File: src/rtl/mc_controller_hs.sv
// Multi-cycle CPU control FSM with a memory ready handshake, bus-timeout trap,
// illegal-opcode trap, interrupt redirect and an exception state (PC <- vector).
module mc_controller_hs #(
  parameter int unsigned WAIT_W   = 4,
  parameter int unsigned MAX_WAIT = 15,
  parameter bit          IRQ_EN   = 1'b1
) (
  input  logic       clk,
  input  logic       reset,
  input  logic [5:0] OpCode,
  input  logic [5:0] Funct,
  input  logic       mem_ready,
  input  logic       irq,
  output logic       PCWrite,
  output logic       PCWriteCond,
  output logic       IorD,
  output logic       MemWrite,
  output logic       MemRead,
  output logic       IRWrite,
  output logic       RegWrite,
  output logic       ExtOp,
  output logic       LuiOp,
  output logic [1:0] MemtoReg,
  output logic [1:0] RegDst,
  output logic [1:0] ALUSrcA,
  output logic [1:0] ALUSrcB,
  output logic [1:0] PCSource,
  output logic [3:0] ALUOp,
  output logic       EPCWrite,
  output logic       CauseWrite,
  output logic [1:0] Cause,
  output logic [2:0] state_o
);

  typedef enum logic [2:0] {
    S_IF  = 3'd0,
    S_ID  = 3'd1,
    S_EX  = 3'd2,
    S_MEM = 3'd3,
    S_WB  = 3'd4,
    S_EXC = 3'd5
  } state_t;

  localparam logic [5:0] OP_R     = 6'h00;
  localparam logic [5:0] OP_J     = 6'h02;
  localparam logic [5:0] OP_JAL   = 6'h03;
  localparam logic [5:0] OP_BEQ   = 6'h04;
  localparam logic [5:0] OP_ADDI  = 6'h08;
  localparam logic [5:0] OP_ADDIU = 6'h09;
  localparam logic [5:0] OP_SLTI  = 6'h0a;
  localparam logic [5:0] OP_SLTIU = 6'h0b;
  localparam logic [5:0] OP_ANDI  = 6'h0c;
  localparam logic [5:0] OP_LUI   = 6'h0f;
  localparam logic [5:0] OP_LW    = 6'h23;
  localparam logic [5:0] OP_SW    = 6'h2b;

  localparam logic [WAIT_W-1:0] MAX_W = WAIT_W'(MAX_WAIT);

  state_t            state_q, state_d;
  logic [WAIT_W-1:0] wait_q, wait_d;
  logic [1:0]        cause_q, cause_d;

  logic is_r, is_j, is_jal, is_beq, is_lw, is_sw, is_imm, is_lui, is_andi, is_slt, legal;
  logic fn_shift, fn_jr, fn_jalr;
  logic timeout, exit_to_if;

  assign is_r     = (OpCode == OP_R);
  assign is_j     = (OpCode == OP_J);
  assign is_jal   = (OpCode == OP_JAL);
  assign is_beq   = (OpCode == OP_BEQ);
  assign is_lw    = (OpCode == OP_LW);
  assign is_sw    = (OpCode == OP_SW);
  assign is_lui   = (OpCode == OP_LUI);
  assign is_andi  = (OpCode == OP_ANDI);
  assign is_slt   = (OpCode == OP_SLTI) || (OpCode == OP_SLTIU);
  assign is_imm   = (OpCode == OP_ADDI) || (OpCode == OP_ADDIU) || is_slt || is_andi || is_lui;
  assign legal    = is_r || is_j || is_jal || is_beq || is_lw || is_sw || is_imm;
  assign fn_shift = (Funct == 6'h00) || (Funct == 6'h02) || (Funct == 6'h03);
  assign fn_jr    = (Funct == 6'h08);
  assign fn_jalr  = (Funct == 6'h09);

  // A completing access on the very cycle the counter reaches the limit wins over the trap.
  assign timeout  = (MAX_WAIT != 0) && (wait_q == MAX_W) && !mem_ready;

  always_comb begin
    PCWrite     = 1'b0;
    PCWriteCond = 1'b0;
    IorD        = 1'b0;
    MemWrite    = 1'b0;
    MemRead     = 1'b0;
    IRWrite     = 1'b0;
    RegWrite    = 1'b0;
    ExtOp       = 1'b0;
    LuiOp       = 1'b0;
    MemtoReg    = 2'b00;
    RegDst      = 2'b00;
    ALUSrcA     = 2'b00;
    ALUSrcB     = 2'b00;
    PCSource    = 2'b00;
    EPCWrite    = 1'b0;
    CauseWrite  = 1'b0;
    state_d     = state_q;
    cause_d     = cause_q;
    exit_to_if  = 1'b0;

    case (state_q)
      S_IF: begin
        MemRead = 1'b1;
        ALUSrcB = 2'b01;
        if (timeout) begin
          state_d = S_EXC;
          cause_d = 2'b10;
        end else if (mem_ready) begin
          IRWrite = 1'b1;
          PCWrite = 1'b1;
          state_d = S_ID;
        end
      end
      S_ID: begin
        ALUSrcB = 2'b11;
        if (legal) begin
          state_d = S_EX;
        end else begin
          state_d = S_EXC;
          cause_d = 2'b01;
        end
      end
      S_EX: begin
        if (is_j) begin
          PCWrite    = 1'b1;
          PCSource   = 2'b10;
          exit_to_if = 1'b1;
        end else if (is_jal) begin
          RegDst   = 2'b10;
          MemtoReg = 2'b10;
          RegWrite = 1'b1;
          state_d  = S_WB;
        end else if (is_beq) begin
          PCWriteCond = 1'b1;
          ALUSrcA     = 2'b01;
          PCSource    = 2'b01;
          exit_to_if  = 1'b1;
        end else if (is_r) begin
          ALUSrcA = fn_shift ? 2'b10 : 2'b01;
          if (fn_jr) begin
            PCWrite    = 1'b1;
            exit_to_if = 1'b1;
          end else begin
            if (fn_jalr) begin
              RegDst   = 2'b01;
              RegWrite = 1'b1;
            end
            state_d = S_WB;
          end
        end else if (is_lw || is_sw) begin
          ALUSrcA = 2'b01;
          ALUSrcB = 2'b10;
          state_d = S_MEM;
        end else if (is_imm) begin
          ALUSrcA = 2'b01;
          ALUSrcB = 2'b10;
          ExtOp   = 1'b1;
          LuiOp   = is_lui;
          state_d = S_WB;
        end else begin
          state_d = S_IF;
        end
      end
      S_MEM: begin
        IorD     = 1'b1;
        MemRead  = is_lw;
        MemWrite = is_sw;
        if (timeout) begin
          state_d = S_EXC;
          cause_d = 2'b10;
        end else if (mem_ready) begin
          if (is_lw) state_d = S_WB;
          else       exit_to_if = 1'b1;
        end
      end
      S_WB: begin
        if (is_jal || (is_r && fn_jalr)) begin
          PCWrite  = 1'b1;
          PCSource = 2'b10;
        end else if (is_r) begin
          RegWrite = 1'b1;
          RegDst   = 2'b01;
        end else if (is_lw) begin
          RegWrite = 1'b1;
          MemtoReg = 2'b01;
        end else if (is_imm) begin
          RegWrite = 1'b1;
        end
        exit_to_if = 1'b1;
      end
      S_EXC: begin
        EPCWrite   = 1'b1;
        CauseWrite = 1'b1;
        PCWrite    = 1'b1;
        PCSource   = 2'b11;
        state_d    = S_IF;
      end
      default: state_d = S_IF;
    endcase

    // Interrupts are taken only at an instruction boundary, after the PC update.
    if (exit_to_if) begin
      if (IRQ_EN && irq) begin
        state_d = S_EXC;
        cause_d = 2'b00;
      end else begin
        state_d = S_IF;
      end
    end
  end

  always_comb begin
    ALUOp[3]   = OpCode[0];
    ALUOp[2:0] = 3'b000;
    if (state_q == S_EX || state_q == S_MEM || state_q == S_WB) begin
      if (is_r)         ALUOp[2:0] = 3'b010;
      else if (is_beq)  ALUOp[2:0] = 3'b001;
      else if (is_andi) ALUOp[2:0] = 3'b100;
      else if (is_slt)  ALUOp[2:0] = 3'b101;
    end
  end

  always_comb begin
    if (state_d != state_q)
      wait_d = '0;
    else if ((state_q == S_IF || state_q == S_MEM) && !mem_ready && (wait_q != '1))
      wait_d = wait_q + 1'b1;
    else
      wait_d = wait_q;
  end

  always_ff @(posedge clk) begin
    if (!reset) begin
      state_q <= S_IF;
      wait_q  <= '0;
      cause_q <= 2'b00;
    end else begin
      state_q <= state_d;
      wait_q  <= wait_d;
      cause_q <= cause_d;
    end
  end

  assign state_o = state_q;
  assign Cause   = (state_q == S_EXC) ? cause_q : 2'b00;

endmodule

File: config.mk
export PLATFORM = ihp-sg13g2
export DESIGN_NAME = mc_controller_hs
export DESIGN_NICKNAME = d
export VERILOG_FILES = /design/src/rtl/mc_controller_hs.sv
export SDC_FILE = /design/constraint.sdc
export NUM_CORES = 1
export LEC_CHECK = 0
export ABC_AREA = 0
export BUFFER_PORTS_ARGS = -buffer_cell sg13g2_buf_2
export CAP_MARGIN = 20
export CORE_MARGIN = 25
export CORE_UTILIZATION = 30
export CTS_CLUSTER_DIAMETER = 50
export DETAILED_ROUTE_END_ITERATION = 12
export PLACE_DENSITY = 0.61
export SETUP_SLACK_MARGIN = 0.4
export SLEW_MARGIN = 20
export SYNTH_ARGS = -nofsm -noshare
export SYNTH_HDL_FRONTEND = slang
export SYNTH_SLANG_ARGS = --single-unit
File: constraint.sdc
create_clock -name clk -period 2.1 [get_ports clk]
set_input_delay 0.105 -clock clk [delete_from_list [all_inputs] [get_ports clk]]
set_output_delay 0.105 -clock clk [all_outputs]
set_load 0.02 [all_outputs]
==> impl_metrics.prom, run 1 <==
# TYPE chip_impl_metric gauge
chip_impl_metric{name="global_route.overflow_total",unit=""} 0
chip_impl_metric{name="cts-htree-levels",unit=""} 1
chip_impl_info{name="yosys_most_used_dff",value="dfrbpq_1"} 1
chip_impl_metric{name="grt_antenna_before_repair",unit=""} 0
chip_impl_info{name="ctsRootBufferMaster",value="buf_4"} 1
chip_impl_metric{name="yosysWarnings",unit=""} 1
chip_impl_metric{name="vdd.ir_drop.worst",unit="mV"} 1.641
chip_impl_metric{name="power.static_leakage",unit="nW"} 286.1
chip_impl_metric{name="worstPathArrival",unit="ns"} 1.45
chip_impl_metric{name="coreArea",unit="sq um"} 6985
chip_impl_metric{name="globalplace.congestion",unit=""} 0.4970
chip_impl_metric{name="clkSlewWorstSetupHoldPaths",unit="ns"} 0.04
chip_impl_metric{name="detail_route.drc_violations",unit=""} 0
chip_impl_metric{name="timing.final.crit_share",unit=""} 0.7403
chip_impl_metric{name="avgSynthCellArea",unit="sq um"} 12.22
chip_impl_metric{name="largest_net_degree_at_the_start_of_global_routing",unit=""} 9
chip_impl_metric{name="setup_tns",unit="ns"} 0
chip_impl_metric{name="global_route.usage.total",unit=""} 0.04316
chip_impl_metric{name="synth_area",unit="sq um"} 2150
chip_impl_metric{name="vias_in_the_first_global_route",unit=""} 1405
chip_impl_metric{name="routed-via-count",unit=""} 1364
chip_impl_metric{name="grt_first_pass_wirelength",unit="um"} 8848
chip_impl_metric{name="detailed_routing_iterations_pass_1",unit=""} 4
chip_impl_metric{name="power-per-cell-area",unit="nW/um^2"} 330.9
chip_impl_metric{name="postLayoutSetupSlackWorst",unit="ns"} 0.5454
chip_impl_info{name="most_common_cell_after_layout_fill_and_taps_aside",value="buf_2"} 1
chip_impl_metric{name="placement_rows",unit=""} 22
chip_impl_metric{name="nWellTaps",unit=""} 0
chip_impl_metric{name="io_port_bufs",unit=""} 45
chip_impl_info{name="mostFrequentLayoutCells",value="buf_2, nor2_1, nand2_1, nor4_1"} 1
chip_impl_metric{name="drt_wl_total",unit="um"} 5662
chip_impl_metric{name="routed_via_density",unit=""} 5.905
chip_impl_info{name="worst_setup_path_start_kind",value="flip-flop"} 1
chip_impl_info{name="run_status",value="completed"} 1
chip_impl_metric{name="post_route_cells_drive_above_1_share",unit=""} 0.2511
chip_impl_metric{name="post-place-ws",unit="ns"} 0.6629
chip_impl_metric{name="drv_slew",unit=""} 0
chip_impl_metric{name="detailed_place_hpwl",unit="um"} 4900
chip_impl_metric{name="skew",unit="ns"} 0.0003469
chip_impl_metric{name="slew_headroom",unit=""} 0.8840
chip_impl_info{name="worst-setup-path-type",value="flip-flop to primary output"} 1
chip_impl_info{name="grt_setup_unrepaired",value="false"} 1
chip_impl_metric{name="drt_iter0_markers",unit=""} 86
chip_impl_metric{name="clock-sinks",unit=""} 9
chip_impl_metric{name="die-height",unit="um"} 134.7
chip_impl_metric{name="multiInputGateArea",unit="sq um"} 1424
chip_impl_metric{name="cts_buffer_depth",unit=""} 2
chip_impl_metric{name="worstPathMaxFanout",unit=""} 7
chip_impl_metric{name="ioPinCount",unit=""} 46
chip_impl_metric{name="num_antenna_cells",unit=""} 0
chip_impl_metric{name="max_fanout_violation_count",unit=""} 0
chip_impl_metric{name="min_period",unit="ns"} 1.555
chip_impl_metric{name="timing_worst_slew_pin_value",unit="ns"} 0.2909
chip_impl_metric{name="worstPathRequired",unit="ns"} 2.00
chip_impl_info{name="cts_tree",value="done"} 1
chip_impl_metric{name="synth-seq-area-share",unit=""} 0.2051
chip_impl_metric{name="area_delta_synth_final",unit="%"} 17.30
chip_impl_metric{name="max_cap_violations",unit=""} 0
chip_impl_metric{name="synth_cell_type_count",unit=""} 40
chip_impl_metric{name="drt.antenna.violating_nets",unit=""} 0
chip_impl_metric{name="endpoints_failing_setup",unit=""} 0
chip_impl_metric{name="timing_hold_violations_final",unit=""} 0
chip_impl_metric{name="routed_wire_length_per_instance",unit="um"} 24.51
chip_impl_metric{name="post_cts_hold_buffer_count",unit=""} 0
chip_impl_info{name="type_of_element_capturing_the_critical_path",value="primary output"} 1
chip_impl_metric{name="register_cell_area_after_layout",unit="sq um"} 440.9
chip_impl_metric{name="clock_buffer_count_from_cts",unit=""} 3
chip_impl_metric{name="die_area",unit="sq um"} 18130
chip_impl_metric{name="synth_cells",unit=""} 176
chip_impl_metric{name="worst_skew_pair.late_latency",unit="ns"} 0.16
chip_impl_metric{name="nFillCells",unit=""} 491
chip_impl_info{name="min_path_type",value="input port to flip-flop"} 1
chip_impl_metric{name="final_stage_net_count",unit=""} 248
chip_impl_metric{name="ys_seq_elements",unit=""} 9
chip_impl_metric{name="achievable-frequency",unit="MHz"} 643.3
chip_impl_metric{name="floorplan.initialDensity",unit=""} 0.3078
chip_impl_metric{name="die_w",unit="um"} 134.7
==> where the power goes <==
part | switching [mW] | internal [mW] | total [mW]
sequential | 0.0278 | 0.278 | 0.305
combinational | 0.270 | 0.169 | 0.440
clock | 0.0355 | 0.0537 | 0.0894
total | 0.334 | 0.501 | 0.835
==> stage by stage <==
step | cell area (sq um) | power (mW) | cells | util | hold slack (ns)
5_1_grt | 2522 | 0.9013 | 231 | 0.3610 | 0.1528
2_1_floorplan | 2208 | 0.6324 | 184 | - | 0.1947
3_5_place_dp | 2464 | 0.7510 | 226 | 0.3527 | 0.3095
6_report | 2522 | 0.8345 | 231 | 0.3610 | 0.1528
3_3_place_gp | 2464 | 0.7535 | 226 | 0.3527 | 0.3098
4_1_cts | 2513 | 0.8424 | 230 | 0.3597 | 0.1466
==> sequential cells by signal, summed over array words and instances (netlist names) <==
register,count
state_o,3
cause_q,2
wait_q,4
==> cell families (layout without fill, tap and decap cells) <==
group	Yosys count	in the layout	synth area share
compound gates	34	34	0.1611
xor+xnor	4	4	0.02701
buf+inv	23	70	0.1291
flops	9	9	0.2051
mux	2	2	0.01772
other cells	1	9	0.003376
simple gates	103	103	0.4566
==> synthesized netlist by cell type (2+ instances only) <==
| cell | count | area [sq um] |
|---|---|---|
| a21o_1 | 3 | 38.10 |
| a21oi_1 | 12 | 108.9 |
| a221oi_1 | 3 | 43.55 |
| a22oi_1 | 3 | 32.55 |
| and2_1 | 5 | 45.36 |
| and3_1 | 2 | 25.40 |
| buf_1 | 3 | 21.77 |
| buf_2 | 2 | 18.14 |
| buf_8 | 5 | 117.9 |
| dfrbpq_1 | 9 | 440.9 |
| inv_1 | 11 | 59.88 |
| nand2_1 | 13 | 94.35 |
| nand2b_1 | 8 | 72.58 |
| nand3_1 | 8 | 72.58 |
| nand3b_1 | 3 | 38.10 |
| nor2_1 | 16 | 116.1 |
| nor2b_1 | 8 | 72.58 |
| nor3_1 | 9 | 81.65 |
| nor4_1 | 13 | 141.5 |
| o21ai_1 | 12 | 108.9 |
| or2_1 | 6 | 54.43 |
| or3_1 | 2 | 25.40 |
| xnor2_1 | 2 | 29.03 |
| xor2_1 | 2 | 29.03 |
==> area by class of cell <==
class | count | share of cell area
clock buffer | 3 | 0.01727
sequential | 9 | 0.1748
clock inverter | 1 | 0.002158
multi-input combinational | 143 | 0.5647
tie | 9 | 0.02590
inverter | 11 | 0.02374
timing repair buffer | 55 | 0.1914
==> layer usage <==
layer   track usage  vias up  wire length [um]
Metal3      0.06953       12              2673
Metal4            0        0                70
Metal1            -      723                 -
Metal2       0.1074      629              2918
Metal5            0        -                 0
==> worst max-delay path, cell delays in order, from the launching register on <==
cell,delay (ns)
dfrbpq_1,0.22
buf_1,0.15
nand2b_2,0.19
nor4_2,0.19
inv_1,0.08
nor3_1,0.14
and2_1,0.13
or2_1,0.08
buf_2,0.10
==> final timing paths <==
| check | from | endpoint | slack (ns) | cells after the start |
|---|---|---|---|---|
| worst max-delay path | state_o[2]$_SDFF_PN0_ | PCSource[0] | 0.55 | 8 |
| worst min-delay path | reset | state_o[1]$_SDFF_PN0_ | 0.15 | 2 |
| worst max register to register | state_o[2]$_SDFF_PN0_ | wait_q[2]$_SDFFE_PP0P_ | 0.61 | 8 |
| worst min register to register | cause_q[1]$_SDFF_PN0_ | cause_q[1]$_SDFF_PN0_ | 0.32 | 2 |
==> what timing repair did <==
action / CTS / global route
setup buffers: 0 / 1
setup endpoints to repair: 0 / 3
gates resized for setup: 0 / 1
(Power assumes the default switching activity.)
==> run 2, diff against run 1 <==
- PLACE_DENSITY: 0.61 -> 0.63
- clock period: 2.1 -> 1.25 ns (I/O delays scaled with it)
==> run 2 against run 1 <==
The run now ends with setup timing unresolved; sequential power up 67%; power grew 110%; cell area grew 30%; register-to-register slack got worse by 0.63 ns; count of clock-buffer cells in the layout unchanged; largest power group unchanged.
==> impl_metrics.prom, run 2 (synthesis results as in run 1) <==
# TYPE chip_impl_metric gauge
chip_impl_metric{name="floorplan.initialDensity",unit=""} 0.3078
chip_impl_metric{name="nFillCells",unit=""} 435
chip_impl_metric{name="endpoints_failing_setup",unit=""} 4
chip_impl_metric{name="detailed_routing_iterations_pass_1",unit=""} 4
chip_impl_metric{name="skew",unit="ns"} 0.002925
chip_impl_info{name="run_status",value="finished, violations left"} 1
chip_impl_metric{name="num_antenna_cells",unit=""} 0
chip_impl_info{name="type_of_element_capturing_the_critical_path",value="flip-flop"} 1
chip_impl_metric{name="io_port_bufs",unit=""} 45
chip_impl_metric{name="register_cell_area_after_layout",unit="sq um"} 446.3
chip_impl_metric{name="routed_wire_length_per_instance",unit="um"} 24.30
chip_impl_metric{name="flip_flop_count_of_the_largest_register_after_layout",unit=""} 4
chip_impl_metric{name="max_cap_violations",unit=""} 0
chip_impl_metric{name="nWellTaps",unit=""} 0
chip_impl_metric{name="largest_net_degree_at_the_start_of_global_routing",unit=""} 9
chip_impl_metric{name="comb_power_share",unit=""} 0.630
chip_impl_metric{name="post_route_cells_drive_above_1_share",unit=""} 0.3891
chip_impl_metric{name="ioPinCount",unit=""} 46
chip_impl_metric{name="global_route.overflow_total",unit=""} 0
chip_impl_metric{name="cts-htree-levels",unit=""} 1
chip_impl_info{name="violations",value="setup timing"} 1
chip_impl_metric{name="drt.antenna.violating_nets",unit=""} 0
chip_impl_info{name="ctsRootBufferMaster",value="buf_4"} 1
chip_impl_info{name="min_path_type",value="input port to flip-flop"} 1
chip_impl_metric{name="routed_via_density",unit=""} 5.636
chip_impl_metric{name="timing_worst_slew_pin_value",unit="ns"} 0.2889
chip_impl_metric{name="globalplace.congestion",unit=""} 0.5081
chip_impl_metric{name="worst_skew_pair.late_latency",unit="ns"} 0.16
chip_impl_metric{name="placement_rows",unit=""} 22
chip_impl_metric{name="coreArea",unit="sq um"} 6985
chip_impl_info{name="cp_cell_sequence",value="buf_1 > or2_1 > a221oi_1 > o21ai_1 > a221oi_1 > nand2_2 > nor4_2"} 1
chip_impl_info{name="cts_tree",value="done"} 1
chip_impl_metric{name="post_layout_nonfiller_instances",unit=""} 275
chip_impl_metric{name="max_fanout_violation_count",unit=""} 0
chip_impl_metric{name="postLayoutSetupSlackWorst",unit="ns"} -0.01629
chip_impl_metric{name="power.static_leakage",unit="nW"} 252.6
chip_impl_metric{name="grt_first_pass_wirelength",unit="um"} 9763
chip_impl_metric{name="routed-via-count",unit=""} 1550
chip_impl_metric{name="p_sw",unit="mW"} 0.6866
chip_impl_metric{name="achievable-frequency",unit="MHz"} 789.7
chip_impl_metric{name="clock_buffer_count_from_cts",unit=""} 3
chip_impl_metric{name="internal_power",unit="mW"} 1.094
chip_impl_metric{name="drt_wl_total",unit="um"} 6682
chip_impl_metric{name="die_w",unit="um"} 134.7
chip_impl_metric{name="dp_cells",unit=""} 245
chip_impl_metric{name="multiInputGateArea",unit="sq um"} 1600
chip_impl_metric{name="timing_hold_violations_final",unit=""} 0
chip_impl_metric{name="vdd.ir_drop.worst",unit="mV"} 3.660
chip_impl_metric{name="worstPathRequired",unit="ns"} 1.27
chip_impl_info{name="regMostFlops",value="wait_q"} 1
chip_impl_info{name="grt_setup_unrepaired",value="true"} 1
chip_impl_info{name="mostFrequentLayoutCells",value="buf_2, buf_1, buf_8"} 1
chip_impl_metric{name="slew_headroom",unit=""} 0.8848
chip_impl_metric{name="detail_route.drc_violations",unit=""} 0
chip_impl_metric{name="die_area",unit="sq um"} 18130
chip_impl_metric{name="final_stage_net_count",unit=""} 292
chip_impl_metric{name="die-height",unit="um"} 134.7
chip_impl_metric{name="worstPathArrival",unit="ns"} 1.29
chip_impl_metric{name="area_delta_synth_final",unit="%"} 52.91
chip_impl_metric{name="power-per-cell-area",unit="nW/um^2"} 541.7
chip_impl_metric{name="drv_slew",unit=""} 0
chip_impl_metric{name="drt_iter0_markers",unit=""} 90
chip_impl_metric{name="clock-sinks",unit=""} 9
chip_impl_info{name="worst_setup_path_start_kind",value="flip-flop"} 1
chip_impl_metric{name="clockPowerShare",unit=""} 0.085
chip_impl_metric{name="worstPathMaxFanout",unit=""} 4
chip_impl_metric{name="detailed_place_hpwl",unit="um"} 5249
chip_impl_metric{name="cts_buffer_depth",unit=""} 2
chip_impl_info{name="critical_path.slowest_cell",value="a221oi_1"} 1
chip_impl_metric{name="power.share.sequential",unit=""} 0.285
chip_impl_metric{name="timing.final.crit_share",unit=""} 1.013
chip_impl_metric{name="crit_path_max_incr_delay",unit="ns"} 0.23
chip_impl_info{name="cell_repeated_most_along_the_worst_path",value="a221oi_1"} 1
chip_impl_info{name="worst-setup-path-type",value="flip-flop to flip-flop"} 1
chip_impl_metric{name="clkSlewWorstSetupHoldPaths",unit="ns"} 0.04
chip_impl_info{name="most_common_cell_after_layout_fill_and_taps_aside",value="buf_2"} 1
chip_impl_metric{name="global_route.usage.total",unit=""} 0.04750
chip_impl_metric{name="min_period",unit="ns"} 1.266
chip_impl_metric{name="hold_ws",unit="ns"} 0.1229
chip_impl_metric{name="grt_antenna_before_repair",unit=""} 0
chip_impl_metric{name="netSwitchingFraction",unit=""} 0.3855
chip_impl_metric{name="vias_in_the_first_global_route",unit=""} 1544
[run 2: cell types whose count changed in the layout (fill, tap and decap cells not counted), sizes merged]
| cell | previous run | this run |
|---|---|---|
| buf | 58 | 102 |
[run 2: critical path: cells and delay by family, from the launching register on]
family          cells  cell delay [ns]
compound gates      3             0.48
buf+inv             1             0.07
flops               1             0.19
simple gates        3             0.38
[run 2: power by group through the flow]
stage                     Combinational, mW  Clock (mW)  Sequential, mW
after global routing                   1.22       0.166           0.514
after detailed placement              0.816           0           0.514
final                                  1.12       0.152           0.508
after CTS                              1.04       0.155           0.505
after floorplan                       0.598           0           0.528
after global placement                0.814           0           0.513
[run 2: layer usage]
metal	routed length (um)	up-vias	GRT usage
Metal5	0	-	0
Metal4	163	0	0
Metal3	2748	31	0.07092
Metal2	3770	704	0.1255
Metal1	-	815	-
[run 2: area by class of cell]
type | instances | share of cell area
flip-flops and latches | 9 | 0.1358
clock buffers | 3 | 0.01325
multi-input cells | 143 | 0.4868
tie cells | 9 | 0.01987
inverters | 11 | 0.02208
clock inverters | 1 | 0.001656
repair buffers | 99 | 0.3206
[run 2: final timing paths]
check	from	endpoint	slack [ns]	cells past startpoint
setup / recovery	state_o[2]$_SDFF_PN0_	wait_q[2]$_SDFFE_PP0P_	-0.02	7
hold / removal	reset	state_o[1]$_SDFF_PN0_	0.12	2
setup reg to reg	state_o[2]$_SDFF_PN0_	wait_q[2]$_SDFFE_PP0P_	-0.02	7
hold reg to reg	cause_q[1]$_SDFF_PN0_	cause_q[1]$_SDFF_PN0_	0.31	2
[run 2: through the flow]
stage               setup WS (ns)  cell area [sq um]  utilization  power [mW]  setup TNS [ns]
detailed placement       0.004825               2713       0.3883       1.330               0
CTS                     0.0009677               3103       0.4442       1.700               0
finish                   -0.01629               3288       0.4706       1.781        -0.02773
global route             -0.07849               3288       0.4706       1.899         -0.9007
global placement         0.006200               2713       0.3883       1.327               0
floorplan                  0.1529               2341            -       1.127               0
[run 2: what timing repair did]
item	in CTS	in global routing
setup buffers	23	3
gates resized for setup	28	18
hold buffers	0	0
pin swaps	16	12
endpoints found under the setup margin	34	34
==> run 3, diff against run 2 <==
--- a/config.mk
+++ b/config.mk
@@ -9,9 +9,12 @@
 export BUFFER_PORTS_ARGS = -buffer_cell sg13g2_buf_2
 export CAP_MARGIN = 20
+export CELL_PAD_IN_SITES_DETAIL_PLACEMENT = 0
+export CELL_PAD_IN_SITES_GLOBAL_PLACEMENT = 1
+export CORE_ASPECT_RATIO = 0.7
 export CORE_MARGIN = 25
 export CORE_UTILIZATION = 30
 export CTS_CLUSTER_DIAMETER = 50
 export DETAILED_ROUTE_END_ITERATION = 12
-export PLACE_DENSITY = 0.63
+export PLACE_DENSITY = 0.78
 export SETUP_SLACK_MARGIN = 0.4
 export SLEW_MARGIN = 20
==> constraint.sdc (replaced) <==
create_clock -name clk -period 1.25 [get_ports clk]
set_input_delay 0.0625 -clock clk [delete_from_list [all_inputs] [get_ports clk]]
set_output_delay 0.0625 -clock clk [all_outputs]
set_load 0.005 [all_outputs]
==> run 3 against run 2 <==
The flow now finishes without violations; first-iteration DRC count grew 21%; final cell count is 0.36% lower; utilization down 2.3 points; largest power group unchanged; sequential power about the same.
==> impl_metrics.prom, run 3 (synthesis results as in run 1) <==
# TYPE chip_impl_metric gauge
chip_impl_info{name="run_status",value="completed"} 1
chip_impl_info{name="grt_setup_unrepaired",value="true"} 1
chip_impl_metric{name="global_route.usage.total",unit=""} 0.04805
chip_impl_metric{name="routed_via_density",unit=""} 5.588
chip_impl_metric{name="area_delta_synth_final",unit="%"} 42.11
chip_impl_metric{name="power-per-cell-area",unit="nW/um^2"} 511.3
chip_impl_metric{name="post_layout_nonfiller_instances",unit=""} 274
chip_impl_metric{name="largest_net_degree_at_the_start_of_global_routing",unit=""} 9
chip_impl_metric{name="max_fanout_violation_count",unit=""} 0
chip_impl_metric{name="crit_buf_inv",unit=""} 2
chip_impl_metric{name="fin_util",unit=""} 0.4476
chip_impl_metric{name="num_antenna_cells",unit=""} 0
chip_impl_info{name="worst_setup_path_start_kind",value="flip-flop"} 1
chip_impl_info{name="most_common_cell_after_layout_fill_and_taps_aside",value="buf_2"} 1
chip_impl_metric{name="timing_worst_slew_pin_value",unit="ns"} 0.2804
chip_impl_info{name="cts_tree",value="done"} 1
chip_impl_metric{name="achievable-frequency",unit="MHz"} 817.5
chip_impl_metric{name="ioPinCount",unit=""} 46
chip_impl_metric{name="floorplan.initialDensity",unit=""} 0.3150
chip_impl_info{name="ctsRootBufferMaster",value="buf_4"} 1
chip_impl_metric{name="post-place-ws",unit="ns"} 0.02488
chip_impl_metric{name="nWellTaps",unit=""} 0
chip_impl_info{name="worst_hold_startpoint",value="reset"} 1
chip_impl_metric{name="drt.antenna.violating_nets",unit=""} 0
chip_impl_metric{name="timing_hold_violations_final",unit=""} 0
chip_impl_metric{name="detailed_routing_iterations_pass_1",unit=""} 4
chip_impl_info{name="mostFrequentLayoutCells",value="buf_2, buf_1, nor2_1, o21ai_1, nand2_1"} 1
chip_impl_metric{name="coreArea",unit="sq um"} 6826
chip_impl_metric{name="worst_skew_pair.late_latency",unit="ns"} 0.17
chip_impl_metric{name="dp_cells",unit=""} 250
chip_impl_metric{name="worstPathArrival",unit="ns"} 1.27
chip_impl_metric{name="cts-htree-levels",unit=""} 1
chip_impl_metric{name="grt_first_pass_wirelength",unit="um"} 9770
chip_impl_metric{name="worstPathRequired",unit="ns"} 1.30
chip_impl_metric{name="crit_path_max_incr_delay",unit="ns"} 0.22
chip_impl_info{name="worst_path_dominant_cell_family",value="compound AO/OA/AOI/OAI gates"} 1
chip_impl_metric{name="drt_wl_total",unit="um"} 6522
chip_impl_metric{name="globalplace.congestion",unit=""} 0.5304
chip_impl_info{name="min_path_type",value="input port to flip-flop"} 1
chip_impl_metric{name="cts_buffer_depth",unit=""} 2
chip_impl_metric{name="clock-sinks",unit=""} 9
chip_impl_metric{name="hold_ws",unit="ns"} 0.1131
chip_impl_metric{name="detail_route.drc_violations",unit=""} 0
chip_impl_metric{name="vdd.ir_drop.worst",unit="mV"} 15.06
chip_impl_metric{name="clock_buffer_count_from_cts",unit=""} 3
chip_impl_metric{name="timing.final.crit_share",unit=""} 0.9786
chip_impl_metric{name="ff2ff_setup_slack",unit="ns"} 0.03
chip_impl_metric{name="post_route_cells_drive_above_1_share",unit=""} 0.3723
chip_impl_info{name="critical_path.slowest_cell",value="a221oi_1"} 1
chip_impl_metric{name="wl_metal4",unit="um"} 144
chip_impl_metric{name="power.static_leakage",unit="nW"} 248.5
chip_impl_metric{name="max_cap_violations",unit=""} 0
chip_impl_metric{name="routed_wire_length_per_instance",unit="um"} 23.80
chip_impl_metric{name="die_w",unit="um"} 151.2
chip_impl_metric{name="postLayoutSetupSlackWorst",unit="ns"} 0.02671
chip_impl_metric{name="detailed_place_hpwl",unit="um"} 5493
chip_impl_metric{name="clkSlewWorstSetupHoldPaths",unit="ns"} 0.04
chip_impl_metric{name="route.layer.metal2.wl",unit="um"} 2795
chip_impl_metric{name="drt_iter0_markers",unit=""} 109
chip_impl_metric{name="skew",unit="ns"} 0.002898
chip_impl_metric{name="slew_headroom",unit=""} 0.8882
chip_impl_metric{name="routed-wl-metal3",unit="um"} 3581
chip_impl_metric{name="vias_in_the_first_global_route",unit=""} 1564
chip_impl_info{name="worst-setup-path-type",value="flip-flop to flip-flop"} 1
chip_impl_info{name="critical_path.startpoint",value="state_o[2]$_SDFF_PN0_"} 1
chip_impl_info{name="regMostFlops",value="wait_q"} 1
chip_impl_metric{name="io_port_bufs",unit=""} 45
chip_impl_metric{name="global_route.overflow_total",unit=""} 0
chip_impl_metric{name="grt_antenna_before_repair",unit=""} 0
chip_impl_metric{name="drv_slew",unit=""} 0
chip_impl_metric{name="die_area",unit="sq um"} 18270
chip_impl_metric{name="placement_rows",unit=""} 18
chip_impl_metric{name="worstPathMaxFanout",unit=""} 4
chip_impl_info{name="cp_cell_sequence",value="buf_1 > or2_1 > a221oi_1 > o21ai_1 > a221oi_1 > buf_1 > and2_1 > a21oi_1"} 1
chip_impl_metric{name="routed-via-count",unit=""} 1531
chip_impl_metric{name="final_stage_net_count",unit=""} 291
chip_impl_info{name="type_of_element_capturing_the_critical_path",value="flip-flop"} 1
chip_impl_info{name="rr_startpoint",value="state_o[2]$_SDFF_PN0_"} 1
chip_impl_metric{name="flip_flop_count_of_the_largest_register_after_layout",unit=""} 4
chip_impl_metric{name="die-height",unit="um"} 120.8
chip_impl_metric{name="min_period",unit="ns"} 1.223
chip_impl_metric{name="endpoints_failing_setup",unit=""} 0
-- run 3: cell count changes in the layout (fill, tap and decap cells not counted), moves of 4 or more --
cell,previous run,this run
nor4_1,3,7
buf_2,46,59
buf_8,15,3
nor4_2,11,7
-- run 3: final cells by class --
class / count / area, sq um
tie cells: 9 / 65.32
flip-flops and latches: 9 / 446.3
clock inverters: 1 / 5.443
multi-input cells: 143 / 1557
repair buffers: 98 / 867.3
inverters: 11 / 70.76
clock buffers: 3 / 43.55
fillers: 451 / 3770
-- run 3: report_power, final --
part	internal, mW	switching, mW	total, mW
sequential	0.472	0.0367	0.509
combinational	0.431	0.468	0.899
clock	0.0903	0.0640	0.154
-- run 3: path summary, 6_finish.rpt --
check	to	cells past startpoint
worst max-delay path	state_o[2]$_SDFF_PN0_	8
worst max register to register	state_o[2]$_SDFF_PN0_	8
worst min register to register	cause_q[0]$_SDFF_PN0_	2
worst min-delay path	state_o[1]$_SDFF_PN0_	2
-- run 3: stage by stage --
step | total power, mW | setup TNS [ns] | cell area (sq um)
final | 1.562 | 0 | 3055
after global routing | 1.688 | -0.3876 | 3055
after CTS | 1.515 | 0 | 2947
after global placement | 1.247 | -0.03611 | 2676
after detailed placement | 1.246 | 0 | 2676
after floorplan | 1.017 | 0 | 2266
-- run 3: repair_timing --
action / in CTS / in global routing
setup buffers: 15 / 5
pin swaps: 7 / 10
gates cloned: 0 / 0
hold buffers: 0 / 0
gates resized for setup: 25 / 12
setup endpoints to repair: 35 / 34
-- run 3: per-layer routing --
metal | up-vias | GRT usage | share of wire
Metal1 | 813 | - | -
Metal2 | 682 | 0.09851 | 0.43
Metal3 | 36 | 0.09365 | 0.55
Metal4 | 0 | 0 | 0.022
Metal5 | - | 0 | 0
